This run uses the ASAP7 PDK with modified .lib files. The gates' delay, capacitance and power values were changed, so the results differ from those of the original ASAP7. The other PDK files (.lef, .gds, wire RC) are unchanged.

===== src/rtl/tgl_serial_add_drv.sv =====
// Serial driver for a two-phase dual-rail full adder: one operand bit per token, carry fed back.
// Optional WAIT watchdog enabled by defining TGL_DRV_TIMEOUT_EN.
module tgl_serial_add_drv #(
   parameter int WIDTH       = 8,
   parameter int SYNC_STAGES = 2,
   parameter int TIMEOUT     = 255
) (
   input  logic             clk,
   input  logic             rst_n,
   input  logic             in_valid,
   output logic             in_ready,
   input  logic [WIDTH-1:0] in_a,
   input  logic [WIDTH-1:0] in_b,
   input  logic             in_cin,
   output logic             out_valid,
   input  logic             out_ready,
   output logic [WIDTH-1:0] out_sum,
   output logic             out_cout,
   output logic             err,
   output logic             fn_rst,
   output logic [1:0]       fn_a,
   output logic [1:0]       fn_b,
   output logic [1:0]       fn_c_in,
   input  logic [1:0]       fn_s,
   input  logic [1:0]       fn_c_out
);

   localparam int IDX_W  = (WIDTH > 1) ? $clog2(WIDTH) : 1;
   localparam int HOLD_W = $clog2(SYNC_STAGES + 1) + 1;

   typedef enum logic [2:0] {RST_HOLD, IDLE, SEND, WAIT, DONE} state_t;

   state_t            state;
   logic [HOLD_W-1:0] hold_cnt;
   logic [WIDTH-1:0]  a_q, b_q, sum_q, sum_next;
   logic              carry;
   logic [IDX_W-1:0]  idx;
   logic [1:0]        ref_s, ref_c;
   logic              s_done, c_done, s_val, c_val;
   logic [1:0]        s_sync [SYNC_STAGES];
   logic [1:0]        c_sync [SYNC_STAGES];
   logic [1:0]        s_lvl, c_lvl, s_diff, c_diff;
   logic              s_hit, c_hit, s_bad, c_bad;
   logic              s_done_n, c_done_n, s_val_n, c_val_n;
   logic              tmo_hit;

   // Returning rails are asynchronous to clk; plain multi-flop synchronisers per rail.
   always_ff @(posedge clk or negedge rst_n) begin
      if (!rst_n) begin
         for (int i = 0; i < SYNC_STAGES; i++) begin
            s_sync[i] <= '0;
            c_sync[i] <= '0;
         end
      end else begin
         s_sync[0] <= fn_s;
         c_sync[0] <= fn_c_out;
         for (int i = 1; i < SYNC_STAGES; i++) begin
            s_sync[i] <= s_sync[i-1];
            c_sync[i] <= c_sync[i-1];
         end
      end
   end

   // A pair completes when exactly one rail moved away from its reference level.
   always_comb begin
      s_lvl    = s_sync[SYNC_STAGES-1];
      c_lvl    = c_sync[SYNC_STAGES-1];
      s_diff   = s_lvl ^ ref_s;
      c_diff   = c_lvl ^ ref_c;
      s_hit    = s_diff[0] ^ s_diff[1];
      c_hit    = c_diff[0] ^ c_diff[1];
      s_bad    = &s_diff;
      c_bad    = &c_diff;
      s_done_n = s_done | s_hit;
      c_done_n = c_done | c_hit;
      s_val_n  = s_done ? s_val : s_diff[1];
      c_val_n  = c_done ? c_val : c_diff[1];
      sum_next = sum_q;
      sum_next[idx] = s_val_n;
   end

`ifdef TGL_DRV_TIMEOUT_EN
   localparam int TMO_W = $clog2(TIMEOUT + 1);
   logic [TMO_W-1:0] tmo_cnt;

   assign tmo_hit = (state == WAIT) && (tmo_cnt == TMO_W'(TIMEOUT - 1));

   always_ff @(posedge clk or negedge rst_n) begin
      if (!rst_n)                       tmo_cnt <= '0;
      else if (state == SEND)           tmo_cnt <= '0;
      else if (state == WAIT && !tmo_hit) tmo_cnt <= tmo_cnt + 1'b1;
   end
`else
   logic unused_timeout;
   assign tmo_hit        = 1'b0;
   assign unused_timeout = ^TIMEOUT;
`endif

   always_ff @(posedge clk or negedge rst_n) begin
      if (!rst_n) begin
         state     <= RST_HOLD;
         hold_cnt  <= '0;
         fn_rst    <= 1'b1;
         in_ready  <= 1'b0;
         out_valid <= 1'b0;
         out_sum   <= '0;
         out_cout  <= 1'b0;
         err       <= 1'b0;
         fn_a      <= 2'b00;
         fn_b      <= 2'b00;
         fn_c_in   <= 2'b00;
         ref_s     <= 2'b00;
         ref_c     <= 2'b00;
         a_q       <= '0;
         b_q       <= '0;
         sum_q     <= '0;
         carry     <= 1'b0;
         idx       <= '0;
         s_done    <= 1'b0;
         c_done    <= 1'b0;
         s_val     <= 1'b0;
         c_val     <= 1'b0;
      end else begin
         case (state)
            RST_HOLD: begin
               // Long enough for the adder's 00 outputs to flush through the synchronisers.
               fn_rst <= 1'b1;
               if (hold_cnt == HOLD_W'(SYNC_STAGES)) begin
                  hold_cnt <= '0;
                  fn_rst   <= 1'b0;
                  in_ready <= 1'b1;
                  state    <= IDLE;
               end else begin
                  hold_cnt <= hold_cnt + 1'b1;
               end
            end
            IDLE: begin
               if (in_valid) begin
                  a_q      <= in_a;
                  b_q      <= in_b;
                  carry    <= in_cin;
                  idx      <= '0;
                  sum_q    <= '0;
                  s_done   <= 1'b0;
                  c_done   <= 1'b0;
                  in_ready <= 1'b0;
                  state    <= SEND;
               end
            end
            SEND: begin
               fn_a    <= fn_a    ^ (a_q[idx] ? 2'b10 : 2'b01);
               fn_b    <= fn_b    ^ (b_q[idx] ? 2'b10 : 2'b01);
               fn_c_in <= fn_c_in ^ (carry    ? 2'b10 : 2'b01);
               state   <= WAIT;
            end
            WAIT: begin
               if (s_bad || c_bad) begin
                  err      <= 1'b1;
                  ref_s    <= s_lvl;
                  ref_c    <= c_lvl;
                  in_ready <= 1'b1;
                  state    <= IDLE;
               end else if (tmo_hit) begin
                  // Silent adder: re-reset it so both sides restart from 00 rails.
                  err      <= 1'b1;
                  fn_rst   <= 1'b1;
                  fn_a     <= 2'b00;
                  fn_b     <= 2'b00;
                  fn_c_in  <= 2'b00;
                  ref_s    <= 2'b00;
                  ref_c    <= 2'b00;
                  hold_cnt <= '0;
                  state    <= RST_HOLD;
               end else if (s_done_n && c_done_n) begin
                  sum_q  <= sum_next;
                  carry  <= c_val_n;
                  ref_s  <= s_lvl;
                  ref_c  <= c_lvl;
                  s_done <= 1'b0;
                  c_done <= 1'b0;
                  if (idx == IDX_W'(WIDTH - 1)) begin
                     out_sum   <= sum_next;
                     out_cout  <= c_val_n;
                     out_valid <= 1'b1;
                     state     <= DONE;
                  end else begin
                     idx   <= idx + 1'b1;
                     state <= SEND;
                  end
               end else begin
                  s_done <= s_done_n;
                  c_done <= c_done_n;
                  s_val  <= s_val_n;
                  c_val  <= c_val_n;
               end
            end
            DONE: begin
               if (out_ready) begin
                  out_valid <= 1'b0;
                  in_ready  <= 1'b1;
                  state     <= IDLE;
               end
            end
            default: state <= RST_HOLD;
         endcase
      end
   end

endmodule


===== config.mk =====
export PLATFORM = asap7
export DESIGN_NAME = tgl_serial_add_drv
export DESIGN_NICKNAME = d
export VERILOG_FILES = /design/src/rtl/tgl_serial_add_drv.sv
export SDC_FILE = /design/constraint.sdc
export NUM_CORES = 1
export LEC_CHECK = 0
export ABC_AREA = 1
export BUFFER_PORTS_ARGS = -buffer_cell BUFx2_ASAP7_75t_R
export CORE_MARGIN = 1
export CORE_UTILIZATION = 40
export CORNER = TC
export CTS_CLUSTER_SIZE = 24
export DETAILED_ROUTE_END_ITERATION = 8
export PLACE_DENSITY = 0.57
export SLEW_MARGIN = 10
export SYNTH_ARGS = -nofsm -noshare
export SYNTH_HDL_FRONTEND = slang
export SYNTH_SLANG_ARGS = --single-unit
export TC_NLDM_LIB_FILES = /design/modified/asap7sc7p5t_AO_RVT_TT_nldm_211120.lib /design/modified/asap7sc7p5t_INVBUF_RVT_TT_nldm_220122.lib /design/modified/asap7sc7p5t_OA_RVT_TT_nldm_211120.lib /design/modified/asap7sc7p5t_SIMPLE_RVT_TT_nldm_211120.lib /design/modified/asap7sc7p5t_SEQ_RVT_TT_nldm_220123.lib

===== constraint.sdc =====
# times in ps, capacitances in fF
create_clock -name clk -period 900 [get_ports clk]
set_clock_uncertainty 10 [all_clocks]
set_input_delay 45 -clock clk [delete_from_list [all_inputs] [get_ports clk]]
set_output_delay 45 -clock clk [all_outputs]
set_load 2 [all_outputs]

===== asap7_excerpts/config.mk =====
# Excerpt of asap7/config.mk
# The design's config.mk overrides what is set with ?=.
export DONT_USE_CELLS          = *x1p*_ASAP7* *xp*_ASAP7*
export DONT_USE_CELLS          += SDF* ICG*
export IO_PLACER_H             ?= M4
export IO_PLACER_V             ?= M5
export MIN_ROUTING_LAYER       ?= M2
export MIN_CLK_ROUTING_LAYER   ?= M4
export MAX_ROUTING_LAYER       ?= M7

===== asap7_excerpts/tech.lef =====
# Excerpt of asap7/lef/asap7_tech_1x_201209.lef
LAYER M1
  TYPE ROUTING ;
  DIRECTION VERTICAL ;
  PITCH 0.036 ;
  WIDTH 0.018 ;
END M1
LAYER M2
  TYPE ROUTING ;
  DIRECTION HORIZONTAL ;
  WIDTH 0.018 ;
  PITCH 0.045 0.036 ;
END M2
LAYER M3
  TYPE ROUTING ;
  DIRECTION VERTICAL ;
  PITCH 0.036 ;
  WIDTH 0.018 ;
END M3
LAYER M4
  TYPE ROUTING ;
  DIRECTION HORIZONTAL ;
  PITCH 0.048 ;
  WIDTH 0.024 ;
END M4
LAYER M5
  TYPE ROUTING ;
  DIRECTION VERTICAL ;
  PITCH 0.048 ;
  WIDTH 0.024 ;
END M5
LAYER M6
  TYPE ROUTING ;
  DIRECTION HORIZONTAL ;
  PITCH 0.064 ;
  WIDTH 0.032 ;
END M6
LAYER M7
  TYPE ROUTING ;
  DIRECTION VERTICAL ;
  PITCH 0.064 ;
  WIDTH 0.032 ;
  TYPE ROUTING ;
  DIRECTION VERTICAL ;
END M7
# Excerpt of asap7/lef/asap7sc7p5t_28_R_1x_220121a.lef
SITE asap7sc7p5t
  CLASS CORE ;
  SIZE 0.054 BY 0.270 ;
END asap7sc7p5t

===== asap7_excerpts/setRC.tcl =====
# Excerpt of asap7/setRC.tcl
# kohm/um and fF/um, for estimates until the routed wires are extracted.
set_layer_rc -layer M2 -resistance 4.62311E-02 -capacitance 1.84542E-01
set_layer_rc -layer M3 -resistance 3.63251E-02 -capacitance 1.53955E-01
set_layer_rc -layer M4 -resistance 2.03083E-02 -capacitance 1.89434E-01
set_layer_rc -layer M5 -resistance 1.93005E-02 -capacitance 1.71593E-01
set_layer_rc -layer M6 -resistance 1.18619E-02 -capacitance 1.76146E-01
set_layer_rc -layer M7 -resistance 1.25311E-02 -capacitance 1.47030E-01
set_wire_rc -signal -resistance 3.23151E-02 -capacitance 1.73323E-01
set_wire_rc -clock -resistance 5.13971E-02 -capacitance 1.44549E-01

===== asap7_excerpts/modified/cells.lib =====
/* modified .lib (not the original values) */
/* Excerpt of the modified library that the flow read. Cells: for some kinds of gate, the type with
   the most total area after synthesis (run 1). It also covers part of the worst setup path after
   layout (run 1). Delay tables are given for some arcs of that path, cut to the rows and columns
   near its slews and loads. Further tables are examples, with their first few index points only.
   All files have the units and conditions of the first. Other cells, attributes and tables are
   omitted. */
/* /design/modified/asap7sc7p5t_AO_RVT_TT_nldm_211120.lib (modified) */
library (asap7sc7p5t_AO_RVT_TT_nldm_211120) {
  delay_model : table_lookup;
  capacitive_load_unit (1,ff);
  leakage_power_unit : "1pW";
  time_unit : "1ps";
  voltage_unit : "1V";
  input_threshold_pct_fall : 50;
  input_threshold_pct_rise : 50;
  nom_voltage : 0.7;
  output_threshold_pct_fall : 50;
  output_threshold_pct_rise : 50;
  slew_lower_threshold_pct_fall : 10;
  slew_lower_threshold_pct_rise : 10;
  slew_upper_threshold_pct_fall : 90;
  slew_upper_threshold_pct_rise : 90;
  lu_table_template (delay_template_7x7_x1) {
    variable_1 : input_net_transition;
    variable_2 : total_output_net_capacitance;
  }
  cell (AO21x1_ASAP7_75t_R) {
    area : 0.08748;
    leakage_power () {
      value : 75.2265;
    }
    pin (Y) {
      direction : output;
      function : "(A1 * A2) + (B)";
      timing () {
        related_pin : "A1";
        timing_sense : positive_unate;
        timing_type : combinational;
        cell_rise (delay_template_7x7_x1) {
          index_1 ("5, 10, 20");
          index_2 ("0.72, 1.44, 2.88");
          values ( \
            "16.9968, 20.3328, 26.3947", \
            "18.1262, 21.4606, 27.5169", \
            "20.2007, 23.5387, 29.6073" \
          );
        }
      }
    }
    pin (A1) {
      direction : input;
      capacitance : 0.606067;
    }
    pin (A2) {
      direction : input;
      capacitance : 0.621322;
    }
    pin (B) {
      direction : input;
      capacitance : 0.622103;
    }
  }
}
/* /design/modified/asap7sc7p5t_INVBUF_RVT_TT_nldm_220122.lib (modified) */
library (asap7sc7p5t_INVBUF_RVT_TT_nldm_211120) {
  lu_table_template (delay_template_7x7_x1) {
    variable_1 : input_net_transition;
    variable_2 : total_output_net_capacitance;
  }
  power_lut_template (power_template_7x7_x1) {
    variable_1 : input_transition_time;
    variable_2 : total_output_net_capacitance;
  }
  cell (BUFx2_ASAP7_75t_R) {
    area : 0.0729;
    leakage_power () {
      value : 126.876;
    }
    pin (Y) {
      direction : output;
      function : "A";
      timing () {
        related_pin : "A";
        timing_sense : positive_unate;
        timing_type : combinational;
        cell_rise (delay_template_7x7_x1) {
          index_1 ("5, 10, 20");
          index_2 ("1.44, 2.88, 5.76");
          values ( \
            "14.7396, 17.6254, 22.8257", \
            "16.2869, 19.112, 24.4076", \
            "19.0986, 21.9429, 27.1202" \
          );
        }
      }
    }
    pin (A) {
      direction : input;
      capacitance : 0.512908;
    }
  }
  cell (INVx1_ASAP7_75t_R) {
    area : 0.04374;
    leakage_power () {
      value : 27.6258;
    }
    pin (Y) {
      direction : output;
      function : "!A";
      timing () {
        related_pin : "A";
        timing_sense : negative_unate;
        timing_type : combinational;
        cell_rise (delay_template_7x7_x1) {
          index_1 ("5, 10, 20, 40");
          index_2 ("0.72, 1.44, 2.88");
          values ( \
            "5.11129, 7.28253, 11.5259", \
            "6.43753, 8.59577, 12.8115", \
            "8.57897, 11.2988, 15.6618", \
            "11.6105, 15.317, 20.8947" \
          );
        }
      }
      internal_power () {
        related_pin : "A";
        rise_power (power_template_7x7_x1) {
          index_1 ("5, 10");
          index_2 ("0.72, 1.44");
          values ( \
            "0.190874, 0.195868", \
            "0.182492, 0.187204" \
          );
        }
      }
    }
    pin (A) {
      direction : input;
      capacitance : 0.508341;
    }
  }
  cell (INVx2_ASAP7_75t_R) {
    area : 0.05832;
    pin (Y) {
      direction : output;
      function : "!A";
      timing () {
        related_pin : "A";
        timing_sense : negative_unate;
        timing_type : combinational;
        cell_rise (delay_template_7x7_x1) {
          index_1 ("40, 80, 160");
          index_2 ("1.44, 2.88");
          values ( \
            "11.003, 14.8618", \
            "14.8184, 20.1595", \
            "19.9998, 27.3692" \
          );
        }
      }
    }
    pin (A) {
      direction : input;
      capacitance : 0.978104;
    }
  }
}
/* /design/modified/asap7sc7p5t_OA_RVT_TT_nldm_211120.lib (modified) */
library (asap7sc7p5t_OA_RVT_TT_nldm_211120) {
  lu_table_template (delay_template_7x7_x1) {
    variable_1 : input_net_transition;
    variable_2 : total_output_net_capacitance;
  }
  cell (OA21x2_ASAP7_75t_R) {
    area : 0.10206;
    leakage_power () {
      value : 120.919;
    }
    pin (Y) {
      direction : output;
      function : "(A1 * B) + (A2 * B)";
      timing () {
        related_pin : "A1";
        timing_sense : positive_unate;
        timing_type : combinational;
        cell_rise (delay_template_7x7_x1) {
          index_1 ("5, 10");
          index_2 ("1.44, 2.88");
          values ( \
            "27.9764, 32.8679", \
            "29.9936, 34.8818" \
          );
        }
      }
    }
    pin (A1) {
      direction : input;
      capacitance : 0.621246;
    }
    pin (A2) {
      direction : input;
      capacitance : 0.655078;
    }
    pin (B) {
      direction : input;
      capacitance : 0.641372;
    }
  }
}
/* /design/modified/asap7sc7p5t_SIMPLE_RVT_TT_nldm_211120.lib (modified) */
library (asap7sc7p5t_SIMPLE_RVT_TT_nldm_211120) {
  lu_table_template (delay_template_7x7_x1) {
    variable_1 : input_net_transition;
    variable_2 : total_output_net_capacitance;
  }
  power_lut_template (power_template_7x7_x1) {
    variable_1 : input_transition_time;
    variable_2 : total_output_net_capacitance;
  }
  cell (AND3x1_ASAP7_75t_R) {
    area : 0.08748;
    leakage_power () {
      value : 48.3648;
    }
    pin (Y) {
      direction : output;
      function : "(A * B * C)";
      timing () {
        related_pin : "A";
        timing_sense : positive_unate;
        timing_type : combinational;
        cell_rise (delay_template_7x7_x1) {
          index_1 ("5, 10, 20");
          index_2 ("0.72, 1.44, 2.88");
          values ( \
            "28.9122, 33.905, 42.4435", \
            "30.6227, 35.6779, 44.1184", \
            "34.4059, 39.3158, 47.8394" \
          );
        }
      }
    }
    pin (A) {
      direction : input;
      capacitance : 0.60155;
    }
    pin (B) {
      direction : input;
      capacitance : 0.564075;
    }
    pin (C) {
      direction : input;
      capacitance : 0.563336;
    }
  }
  cell (NOR2x1_ASAP7_75t_R) {
    area : 0.08748;
    leakage_power () {
      value : 43.4933;
    }
    pin (Y) {
      direction : output;
      function : "(!A * !B)";
      timing () {
        related_pin : "B";
        timing_sense : negative_unate;
        timing_type : combinational;
        cell_rise (delay_template_7x7_x1) {
          index_1 ("20, 40, 80");
          index_2 ("0.72, 1.44, 2.88, 5.76, 11.52, 23.04");
          values ( \
            "10.3134, 13.2932, 18.1633, 27.6332, 46.4265, 83.9042", \
            "13.1675, 17.1477, 23.4029, 33.1357, 51.9774, 89.486", \
            "16.7163, 22.1407, 30.4927, 43.5698, 63.4554, 101.195" \
          );
        }
        cell_fall (delay_template_7x7_x1) {
          index_1 ("10, 20, 40, 80");
          index_2 ("0.72, 1.44, 2.88, 5.76");
          values ( \
            "7.61115, 9.69503, 13.8136, 21.6541", \
            "9.81296, 12.4606, 16.6883, 24.6112", \
            "12.8338, 16.4425, 22.0116, 30.5708", \
            "16.9583, 21.8068, 29.4877, 40.9102" \
          );
        }
      }
      internal_power () {
        related_pin : "B";
        rise_power (power_template_7x7_x1) {
          index_1 ("5, 10");
          index_2 ("0.72, 1.44");
          values ( \
            "0.269136, 0.27441", \
            "0.260603, 0.268719" \
          );
        }
      }
    }
    pin (A) {
      direction : input;
      capacitance : 1.11151;
    }
    pin (B) {
      direction : input;
      capacitance : 1.12907;
    }
  }
  cell (NOR2x2_ASAP7_75t_R) {
    area : 0.1458;
    pin (Y) {
      direction : output;
      function : "(!A * !B)";
      timing () {
        related_pin : "A";
        timing_sense : negative_unate;
        timing_type : combinational;
        cell_rise (delay_template_7x7_x1) {
          index_1 ("5, 10, 20, 40");
          index_2 ("1.44, 2.88, 5.76");
          values ( \
            "7.91677, 10.3449, 15.122", \
            "9.1828, 11.6266, 16.4276", \
            "11.1798, 13.9094, 18.7467", \
            "13.8452, 17.1219, 22.8443" \
          );
        }
      }
      timing () {
        related_pin : "B";
        timing_sense : negative_unate;
        timing_type : combinational;
        cell_fall (delay_template_7x7_x1) {
          index_1 ("10, 20");
          index_2 ("1.44, 2.88, 5.76");
          values ( \
            "7.70622, 9.76886, 13.8603", \
            "9.91519, 12.5538, 16.8139" \
          );
        }
      }
    }
    pin (A) {
      direction : input;
      capacitance : 2.14318;
    }
    pin (B) {
      direction : input;
      capacitance : 2.27642;
    }
  }
  cell (OR3x1_ASAP7_75t_R) {
    area : 0.08748;
    leakage_power () {
      value : 70.1384;
    }
    pin (Y) {
      direction : output;
      function : "(A) + (B) + (C)";
      timing () {
        related_pin : "A";
        timing_sense : positive_unate;
        timing_type : combinational;
        cell_rise (delay_template_7x7_x1) {
          index_1 ("5, 10");
          index_2 ("0.72, 1.44, 2.88");
          values ( \
            "11.1759, 13.7466, 18.6318", \
            "12.5835, 15.1493, 20.0422" \
          );
        }
      }
    }
    pin (A) {
      direction : input;
      capacitance : 0.544188;
    }
    pin (B) {
      direction : input;
      capacitance : 0.508817;
    }
    pin (C) {
      direction : input;
      capacitance : 0.50908;
    }
  }
  cell (TIEHIx1_ASAP7_75t_R) {
    area : 0.04374;
    leakage_power () {
      value : 0.377038;
    }
    pin (H) {
      direction : output;
      function : "1";
    }
  }
  cell (XOR2x2_ASAP7_75t_R) {
    area : 0.16038;
    leakage_power () {
      value : 172.292;
    }
    pin (Y) {
      direction : output;
      function : "(A * !B) + (!A * B)";
      timing () {
        related_pin : "A";
        timing_sense : positive_unate;
        timing_type : combinational;
        when : "!B";
        cell_rise (delay_template_7x7_x1) {
          index_1 ("5, 10, 20");
          index_2 ("1.44, 2.88");
          values ( \
            "30.9084, 36.1503", \
            "32.527, 37.7654", \
            "35.5282, 40.7422" \
          );
        }
      }
    }
    pin (A) {
      direction : input;
      capacitance : 1.08659;
    }
    pin (B) {
      direction : input;
      capacitance : 1.147;
    }
  }
}
/* /design/modified/asap7sc7p5t_SEQ_RVT_TT_nldm_220123.lib (modified) */
library (asap7sc7p5t_SEQ_RVT_TT_nldm_220123) {
  lu_table_template (delay_template_7x7) {
    variable_1 : input_net_transition;
    variable_2 : total_output_net_capacitance;
  }
  power_lut_template (passive_power_template_7x1) {
    variable_1 : input_transition_time;
  }
  cell (DFFASRHQNx1_ASAP7_75t_R) {
    area : 0.37908;
    leakage_power () {
      value : 173.133;
    }
    pin (QN) {
      direction : output;
      function : "IQN";
      timing () {
        related_pin : "CLK";
        timing_sense : non_unate;
        timing_type : rising_edge;
        cell_fall (delay_template_7x7) {
          index_1 ("20, 40");
          index_2 ("2.88, 5.76, 11.52");
          values ( \
            "91.8289, 108.887, 136.346", \
            "99.0269, 116.09, 143.568" \
          );
        }
      }
    }
    pin (CLK) {
      direction : input;
      capacitance : 0.569366;
      internal_power () {
        when : "(!D * !RESETN * !SETN * !QN)";
        rise_power (passive_power_template_7x1) {
          index_1 ("5, 10");
          values ( \
            "0.328427, 0.324853" \
          );
        }
      }
    }
    pin (D) {
      direction : input;
      capacitance : 0.690865;
    }
    pin (RESETN) {
      direction : input;
      capacitance : 0.909942;
    }
    pin (SETN) {
      direction : input;
      capacitance : 1.32772;
    }
    ff (IQN,IQNN) {
      clear : "!SETN";
      clocked_on : "CLK";
      next_state : "!D";
      preset : "!RESETN";
    }
  }
}

Results with the modified .lib:
## The excerpt's cells in the synthesized netlist (run 1)

Instances and area:

| cell type | count | total area (µm²) |
|---|---|---|
| DFFASRHQNx1 | 69 | 26.157 |
| NOR2x1 | 139 | 12.160 |
| INVx1 | 88 | 3.849 |
| AO21x1 | 31 | 2.712 |
| OA21x2 | 19 | 1.939 |
| AND3x1 | 17 | 1.487 |
| NOR2x2 | 9 | 1.312 |
| INVx2 | 12 | 0.700 |
| XOR2x2 | 4 | 0.642 |
| BUFx2 | 8 | 0.583 |
| OR3x1 | 3 | 0.262 |
| TIEHIx1 | 1 | 0.044 |
| types not in the excerpt (13) | 47 | 6.036 |
| all cells | 447 | 57.883 |

## Slew, load and delay along the final worst setup path (run 1)

Loads are pin plus wire capacitance. Wire resistance can move a delay away from a plain table lookup.

| start of the path | value |
|---|---|
| kind | register -> register |
| clock arrival at the launching flip-flop | 54.2 ps |

Arc by arc:

| cell type | arc | edge in and out | wire delay to the input (ps) | input transition (ps) | fanout | load capacitance (fF) | cell delay (ps) |
|---|---|---|---|---|---|---|---|
| DFFASRHQNx1 | CLK -> QN | rise -> fall | 0.0 | 20.2 | 4 | 4.72 | 102.6 |
| INVx2 | A -> Y | fall -> rise | 0.3 | 66.8 | 2 | 2.34 | 16.5 |
| NOR2x1 | B -> Y | rise -> fall | 0.1 | 19.5 | 1 | 2.26 | 14.6 |
| NOR2x2 | A -> Y | fall -> rise | 0.2 | 25.9 | 2 | 2.94 | 14.9 |
| NOR2x2 | B -> Y | rise -> fall | 0.2 | 19.0 | 2 | 4.57 | 14.6 |
| NOR2x2 | A -> Y | fall -> rise | 0.3 | 19.3 | 1 | 2.31 | 12.6 |
| NOR2x2 | B -> Y | rise -> fall | 0.2 | 14.4 | 2 | 3.44 | 11.7 |
| NOR2x2 | B -> Y | fall -> rise | 0.2 | 17.3 | 14 | 12.42 | 27.7 |
| NOR2x1 | B -> Y | rise -> fall | 0.5 | 52.4 | 3 | 3.32 | 25.7 |
| NOR2x1 | B -> Y | fall -> rise | 0.2 | 35.9 | 11 | 14.00 | 57.9 |
| INVx2 | A -> Y | rise -> fall | 1.7 | 109.7 | 8 | 10.15 | 35.5 |
| NOR2x1 | B -> Y | fall -> rise | 1.5 | 47.4 | 1 | 1.32 | 17.3 |
| NOR2x1 | B -> Y | rise -> fall | 0.1 | 21.2 | 1 | 0.57 | 9.4 |
| INVx1 | A -> Y | fall -> rise | 0.0 | 11.3 | 1 | 0.76 | 6.8 |

| at the end point | value |
|---|---|
| data arrival time | 427.8 ps |
| required time | 923.3 ps |
| slack | 495.5 ps |

Results with the modified .lib:
==> results of run 1 <==
-- worst paths after layout --
kind / start / endpoint / slack (ps) / depth (start not counted)
worst max-delay path: c_lvl[1] / sum_q[6] / 495 / 13
worst min-delay path: in_b[7] / b_q[7] / 7 / 3
worst max register to register: c_lvl[1] / sum_q[6] / 495 / 13
worst min register to register: s_sync[3] / s_lvl[1] / 44 / 1
max in group asynchronous: rst_n / b_q[4] / 750 / 4
min in group asynchronous: rst_n / out_sum[5] / 13 / 3
-- sequential cells by signal, summed over array words and instances (netlist names), 3 cells and up --
| signal | flops |
|---|---|
| a_q | 8 |
| b_q | 8 |
| out_sum | 8 |
| sum_q | 8 |
| hold_cnt | 3 |
| idx | 3 |
| state | 3 |
-- stage by stage --
step                total power, W  setup WS [ps]  instance area, µm²  util, %  hold slack, ps
global placement         0.0005227          507.4               65.92    46.28           35.91
global route             0.0006426          477.1               69.79    49.01           3.210
detailed placement       0.0005251          502.0               65.92    46.28           36.00
floorplan                0.0004906          574.1               60.86        -           1.132
finish                   0.0006187          495.5               69.79    49.01           6.547
CTS                      0.0006236          496.1               69.72    48.96          0.5274
-- final cells by class --
class,count,area (µm²)
Clock buffer,14,1.531
Clock inverter,1,0.08748
Fill cell,827,72.62
Inverter,101,4.622
Multi-Input combinational cell,266,26.24
Sequential cell,69,26.16
Tap cell,88,2.566
Tie cell,69,3.018
Timing Repair Buffer,76,5.570
-- cell families after synthesis --
logic type,after synthesis
simple gates,182
compound gates,79
buf+inv,111
flops,69
xor+xnor,5
other cells,1
-- power by group through the flow --
stage	clock, W	sequential, W	combinational [W]
after floorplan	0	0.000182	0.000309
after global placement	0	0.000187	0.000335
after detailed placement	0	0.000188	0.000337
after CTS	0.0000966	0.000185	0.000342
after global routing	0.0000992	0.000187	0.000356
final	0.0000948	0.000184	0.000340
-- metal layers --
metal  vias to the layer above  global-route usage (%)
M7                           -                       0
M2                        2068                   15.74
M6                           0                       0
M4                          31                   2.135
M3                         151                   13.11
M5                           0                   2.992
M1                        1572                       -
-- timing repair --
item / in CTS / in global routing
hold buffers: 30 / 1
endpoints found under the hold margin: 48 / 1
gates resized for setup: 0 / 0
-- critical path, cell delays in order, from the launching register on --
cell and delay [ps]:
DFFASRHQNx1 103, INVx2 17, NOR2x1 15, NOR2x2 15
NOR2x2 15, NOR2x2 13, NOR2x2 12, NOR2x2 28
NOR2x1 26, NOR2x1 58, INVx2 35, NOR2x1 17
NOR2x1 9, INVx1 7
-- synthesized netlist by cell type, drive strengths merged (3+ instances only) --
cell type,instances
AOI21,15
NOR2,148
AOI22,6
AOI211,3
NOR3,8
OAI21,3
AO21,31
DFFASRHQN,69
AND3,17
OA21,19
AND2,5
XOR2,4
BUF,10
OR3,3
INV,101
==> flow_metrics.env, run 1 <==
export IMPL_wl_mm=1.023
export IMPL_leakagePower_nw=28.10
export IMPL_layout_min_cycle_time_ps=404.5
export IMPL_start_util_pct=40.64
export IMPL_switchingPower_w=0.0002452
export IMPL_portBuffers=43
export IMPL_crit_type="reg -> reg"
export IMPL_cts_buffers_inserted=9
export IMPL_clock_latency_ps=55
export IMPL_dr_pass1_iters=2
export IMPL_drive_above_1_share_pct=23.99
export IMPL_cts_sinks=69
export IMPL_num_rows=44
export IMPL_postCtsSetupBuffers=0
export IMPL_cts_root_buffer="BUFx4"
export IMPL_ys_ff_latch=69
export IMPL_fp_dieH_um=14.03
export IMPL_finalHoldViolCount=0
export IMPL_p_per_area_mw_per_mm2=8865
export IMPL_cts_tree="built"
export IMPL_p_int_w=0.0003735
export IMPL_pin_count=44
export IMPL_ant_nets=0
export IMPL_grtUsageTotal_pct=6.914
export IMPL_wl_m4_um=82
export IMPL_synth_comb_area_leader="simple AND/OR/NAND/NOR gates"
export IMPL_status="finished, final reports clean"
export IMPL_synth_compound_area_share_pct=14.51
export IMPL_syn_area_per_cell_um2=0.1295
export IMPL_startpoint_type="flop"
export IMPL_dp_hpwl_um=748
export IMPL_synth_xor_area_share_pct=1.385
export IMPL_fmax_ghz=2.472
export IMPL_synth_top_area_share_pct=45.19
export IMPL_grt_pass1_wl_mm=1.712
export IMPL_viasPerCell=5.588
export IMPL_antenna_cells=0
export IMPL_first_global_vias=3683
export IMPL_peakVddDrop_mv=1.962
export IMPL_core_area_um2=142.4
export IMPL_swShare_pct=39.63
export IMPL_cp_end_kind="flop"
export IMPL_clkTransAtPathRegs_ps=21
export IMPL_slew_headroom_pct=52.33
export IMPL_drc=0
export IMPL_setup_tns_ps=0
export IMPL_grt_ovfl_total=0
export IMPL_yosys_top_cells_area="DFFASRHQNx1, NOR2x1, INVx1"
export IMPL_num_vias=3822
export IMPL_worstPathRequired_ps=923
export IMPL_placed_cells=638
export IMPL_power_share_sequential_pct=29.8
export IMPL_synth_simple_area_share_pct=29.45
export IMPL_drt_m2_wl_um=425
export IMPL_gp_congestion=0.5327
export IMPL_synth_area_um2=57.88
export IMPL_fin_nets=617
export IMPL_yosys_area_share_adder_pct=0
export IMPL_hold_path_class="in -> reg"
export IMPL_cts_buffer_depth=2
export IMPL_combPwrFrac_pct=54.9
export IMPL_die_x_um=14.03
export IMPL_wl_m3_um=479
export IMPL_setup_viol=0
export IMPL_top_layer="M5"
export IMPL_min_period_over_period_pct=44.95
export IMPL_ys_seq_area_share_pct=45.19
export IMPL_clockPowerShare_pct=15.3
export IMPL_tightestPinTransition_ps=152.5
export IMPL_layout_commonest_cell="NOR2x1"
export IMPL_critPathMaxFanout=14
export IMPL_maxCapViolations=0
export IMPL_mostFrequentLayoutCells="NOR2x1, INVx1, BUFx2"
export IMPL_grt_max_degree=41
export IMPL_rsz0062_at_grt="false"
export IMPL_slew_violations=0
export IMPL_wl_per_cell_um=1.496
export IMPL_fin_cells=684
export IMPL_synth_area_leader_cell="DFFASRHQNx1"
export IMPL_cts_htree_levels=3
export IMPL_die_area_um2=196.8
export IMPL_worstPathArrival_ps=428
export IMPL_ys_warnings_count=1
export IMPL_drtIter0Drc=70
export IMPL_area_growth_syn_to_layout_pct=20.58
export IMPL_ys_async_sr_fraction_pct=100.0
export IMPL_synthCells=447
export IMPL_synth_cell_types=25
export IMPL_synth_flop_cell="DFFASRHQNx1"
Power figures use the tool's default switching activity.
==> run 2, diff against run 1 <==
--- a/config.mk
+++ b/config.mk
@@ -5,14 +5,14 @@
 export SDC_FILE = /design/constraint.sdc
 export NUM_CORES = 1
 export LEC_CHECK = 0
-export ABC_AREA = 1
+export ABC_AREA = 0
 export BUFFER_PORTS_ARGS = -buffer_cell BUFx2_ASAP7_75t_R
 export CORE_MARGIN = 1
 export CORE_UTILIZATION = 40
 export CORNER = TC
 export CTS_CLUSTER_SIZE = 24
 export DETAILED_ROUTE_END_ITERATION = 8
-export PLACE_DENSITY = 0.57
+export PLACE_DENSITY = 0.59
 export SLEW_MARGIN = 10
 export SYNTH_ARGS = -nofsm -noshare
 export SYNTH_HDL_FRONTEND = slang
==> constraint.sdc (replaced) <==
# times in ps, capacitances in fF
create_clock -name clk -period 355 [get_ports clk]
set_clock_uncertainty 10 [all_clocks]
set_input_delay 17.75 -clock clk [delete_from_list [all_inputs] [get_ports clk]]
set_output_delay 17.75 -clock clk [all_outputs]
set_load 2 [all_outputs]
Results with the modified .lib:
==> flow_metrics.env, run 2 <==
export IMPL_status="finished with violations"
export IMPL_violations="setup timing"
export IMPL_cts_root_buffer="BUFx4"
export IMPL_fp_dieH_um=13.46
export IMPL_drt_m2_wl_um=416
export IMPL_syn_area_per_cell_um2=0.1471
export IMPL_ys_async_sr_fraction_pct=100.0
export IMPL_fmax_ghz=2.806
export IMPL_wl_mm=1.024
export IMPL_synth_xor_area_share_pct=4.303
export IMPL_synth_compound_area_share_pct=21.90
export IMPL_start_util_pct=40.65
export IMPL_grt_ovfl_total=0
export IMPL_clkTransAtPathRegs_ps=21
export IMPL_path_cells="XOR2x2 -> XNOR2x2 -> BUFx3 -> AO32x1 -> BUFx6f -> AO221x1 -> AO32x2"
export IMPL_netlist_top_cells_count="DFFASRHQNx1, INVx1, AO21x1, NOR2x1, OR3x1"
export IMPL_drive_above_1_share_pct=41.16
export IMPL_maxCapViolations=0
export IMPL_min_period_over_period_pct=100.4
export IMPL_grt_pass1_wl_mm=1.670
export IMPL_whs_ps=1.013
export IMPL_cp_top_family="XOR/XNOR gates"
export IMPL_ant_nets=0
export IMPL_crit_reg2reg_launch="ref_s[0]"
export IMPL_ys_warnings_count=1
export IMPL_layout_commonest_cell="BUFx2"
export IMPL_tightestPinTransition_ps=103.8
export IMPL_wl_per_cell_um=1.563
export IMPL_crit_cells=7
export IMPL_reg_top3="a_q (8), b_q (8), out_sum (8)"
export IMPL_finalHoldViolCount=0
export IMPL_rsz0062_at_grt="true"
export IMPL_layout_min_cycle_time_ps=356.4
export IMPL_pin_count=44
export IMPL_crit_type="reg -> reg"
export IMPL_p_per_area_mw_per_mm2=25100
export IMPL_portBuffers=43
export IMPL_dp_hpwl_um=748.2
export IMPL_yosys_top_cells_area="DFFASRHQNx1, AO21x1, NOR2x1"
export IMPL_synth_cell_types=33
export IMPL_r2r_cells=7
export IMPL_fin_util_pct=54.48
export IMPL_peakVddDrop_mv=6.149
export IMPL_slowest_delay_ps=85
export IMPL_slew_headroom_pct=67.57
export IMPL_crit_slowest_cell="DFFASRHQNx1"
export IMPL_power_w=0.001767
export IMPL_cts_tree="built"
export IMPL_viasPerCell=6.076
export IMPL_startpoint="ref_s[0]"
export IMPL_worstPathArrival_ps=394
export IMPL_die_x_um=13.46
export IMPL_dr_pass1_iters=4
export IMPL_multi_input_comb_area_um2=23.34
export IMPL_hold_path_class="in -> async"
export IMPL_num_rows=42
export IMPL_fillers=730
export IMPL_synth_flop_cell="DFFASRHQNx1"
export IMPL_gp_congestion=0.5517
export IMPL_drc=0
export IMPL_yosys_area_share_adder_pct=0
export IMPL_num_vias=3980
export IMPL_antenna_cells=0
export IMPL_drtIter0Drc=144
export IMPL_grtUsageTotal_pct=7.258
export IMPL_cts_buffers_inserted=9
export IMPL_area_growth_syn_to_layout_pct=34.04
export IMPL_wl_m4_um=76
export IMPL_synth_top_area_share_pct=49.08
export IMPL_leakagePower_nw=36.73
export IMPL_setup_viol=1
export IMPL_cts_sinks=68
export IMPL_core_area_um2=129.2
export IMPL_worst_slack_ps=-1.418
export IMPL_critPathMaxFanout=10
export IMPL_first_global_vias=3647
export IMPL_wl_m3_um=501
export IMPL_cts_htree_levels=3
export IMPL_synthCells=357
export IMPL_clock_latency_ps=54
export IMPL_cp_end_kind="flop"
export IMPL_ys_ff_latch=68
export IMPL_synth_area_leader_cell="DFFASRHQNx1"
export IMPL_synth_comb_area_leader="compound AO/OA/AOI/OAI gates"
export IMPL_synth_area_um2=52.52
export IMPL_worst_path_buf_inv=2
export IMPL_startpoint_type="flop"
export IMPL_synth_simple_area_share_pct=17.99
export IMPL_ff_latch_area_um2=25.78
export IMPL_synth_most_common_cell="DFFASRHQNx1"
export IMPL_fin_nets=591
export IMPL_worstPathRequired_ps=393
export IMPL_cts_buffer_depth=2
export IMPL_slew_violations=0
export IMPL_grt_max_degree=51
export IMPL_die_area_um2=181.1
export IMPL_ys_seq_area_share_pct=49.08
export IMPL_mostFrequentLayoutCells="BUFx2, DFFASRHQNx1, TIEHIx1"
## run 2: through the flow
step	setup WS, ps	area, µm²	TNS, ps	cells
after floorplan	-13.24	55.56	-128.8	424
after global placement	4.078	62.74	0	566
after detailed placement	1.277	62.74	0	566
after CTS	-1.426	69.08	-1.426	640
after global routing	-7.414	70.39	-45.26	655
final	-1.418	70.39	-1.418	655
## run 2: final cells by class
cell class,count,share of cell area [%]
inverters,46,2.858
clock inverters,3,0.4143
well taps,84,3.480
clock buffers,13,2.465
flip-flops and latches,68,36.62
repair buffers,149,16.78
tie cells,68,4.225
multi-input cells,224,33.16
## run 2: worst paths after layout
check	to	slack (ps)
max in group asynchronous	fn_rst	272
hold / removal	out_valid	1
setup reg to reg	sum_q[5]	-1
hold reg to reg	c_lvl[1]	42
setup / recovery	sum_q[5]	-1
min in group clk	a_q[3]	3
## run 2: cell families (layout without fill, tap and decap cells)
logic type	after synthesis	in the layout
flip-flops	68	68
XOR/XNOR	14	14
other	1	68
AND/OR/NAND/NOR	104	104
AO/OA/AOI/OAI	106	106
buffers and inverters	64	211
## run 2: tightest hold or removal path: stages
cell	delay (ps)
BUFx2	11
BUFx2	13
BUFx2	13
BUFx2	14
BUFx2	41
## run 2: what timing repair did
action                     in CTS  in global routing
cloned                          0                  1
gates resized for setup         0                  1
hold buffers                   56                  8
setup buffers                   2                  6
pin swaps                       0                  9
setup endpoints to repair       4                 17
hold endpoints to repair       40                  8
## run 2: where the power goes
| group | total (W) | leakage [nW] | switching (W) | internal (W) |
|---|---|---|---|---|
| Sequential | 0.000419 | 6.84 | 0.0000480 | 0.000371 |
| Combinational | 0.00107 | 27.6 | 0.000393 | 0.000672 |
| Clock | 0.000283 | 2.33 | 0.0000936 | 0.000189 |
| Total | 0.00177 | 36.7 | 0.000534 | 0.00123 |
## run 2: layer usage
metal  GRT usage [%]  vias up  part of all wire, %
M7                 0        -                    0
M6                 0        0                    0
M5             2.645        0                  2.8
M4             2.507       36                  7.4
M3             13.87      157                   49
M2             16.74     2226                   41
M1                 -     1561                    -
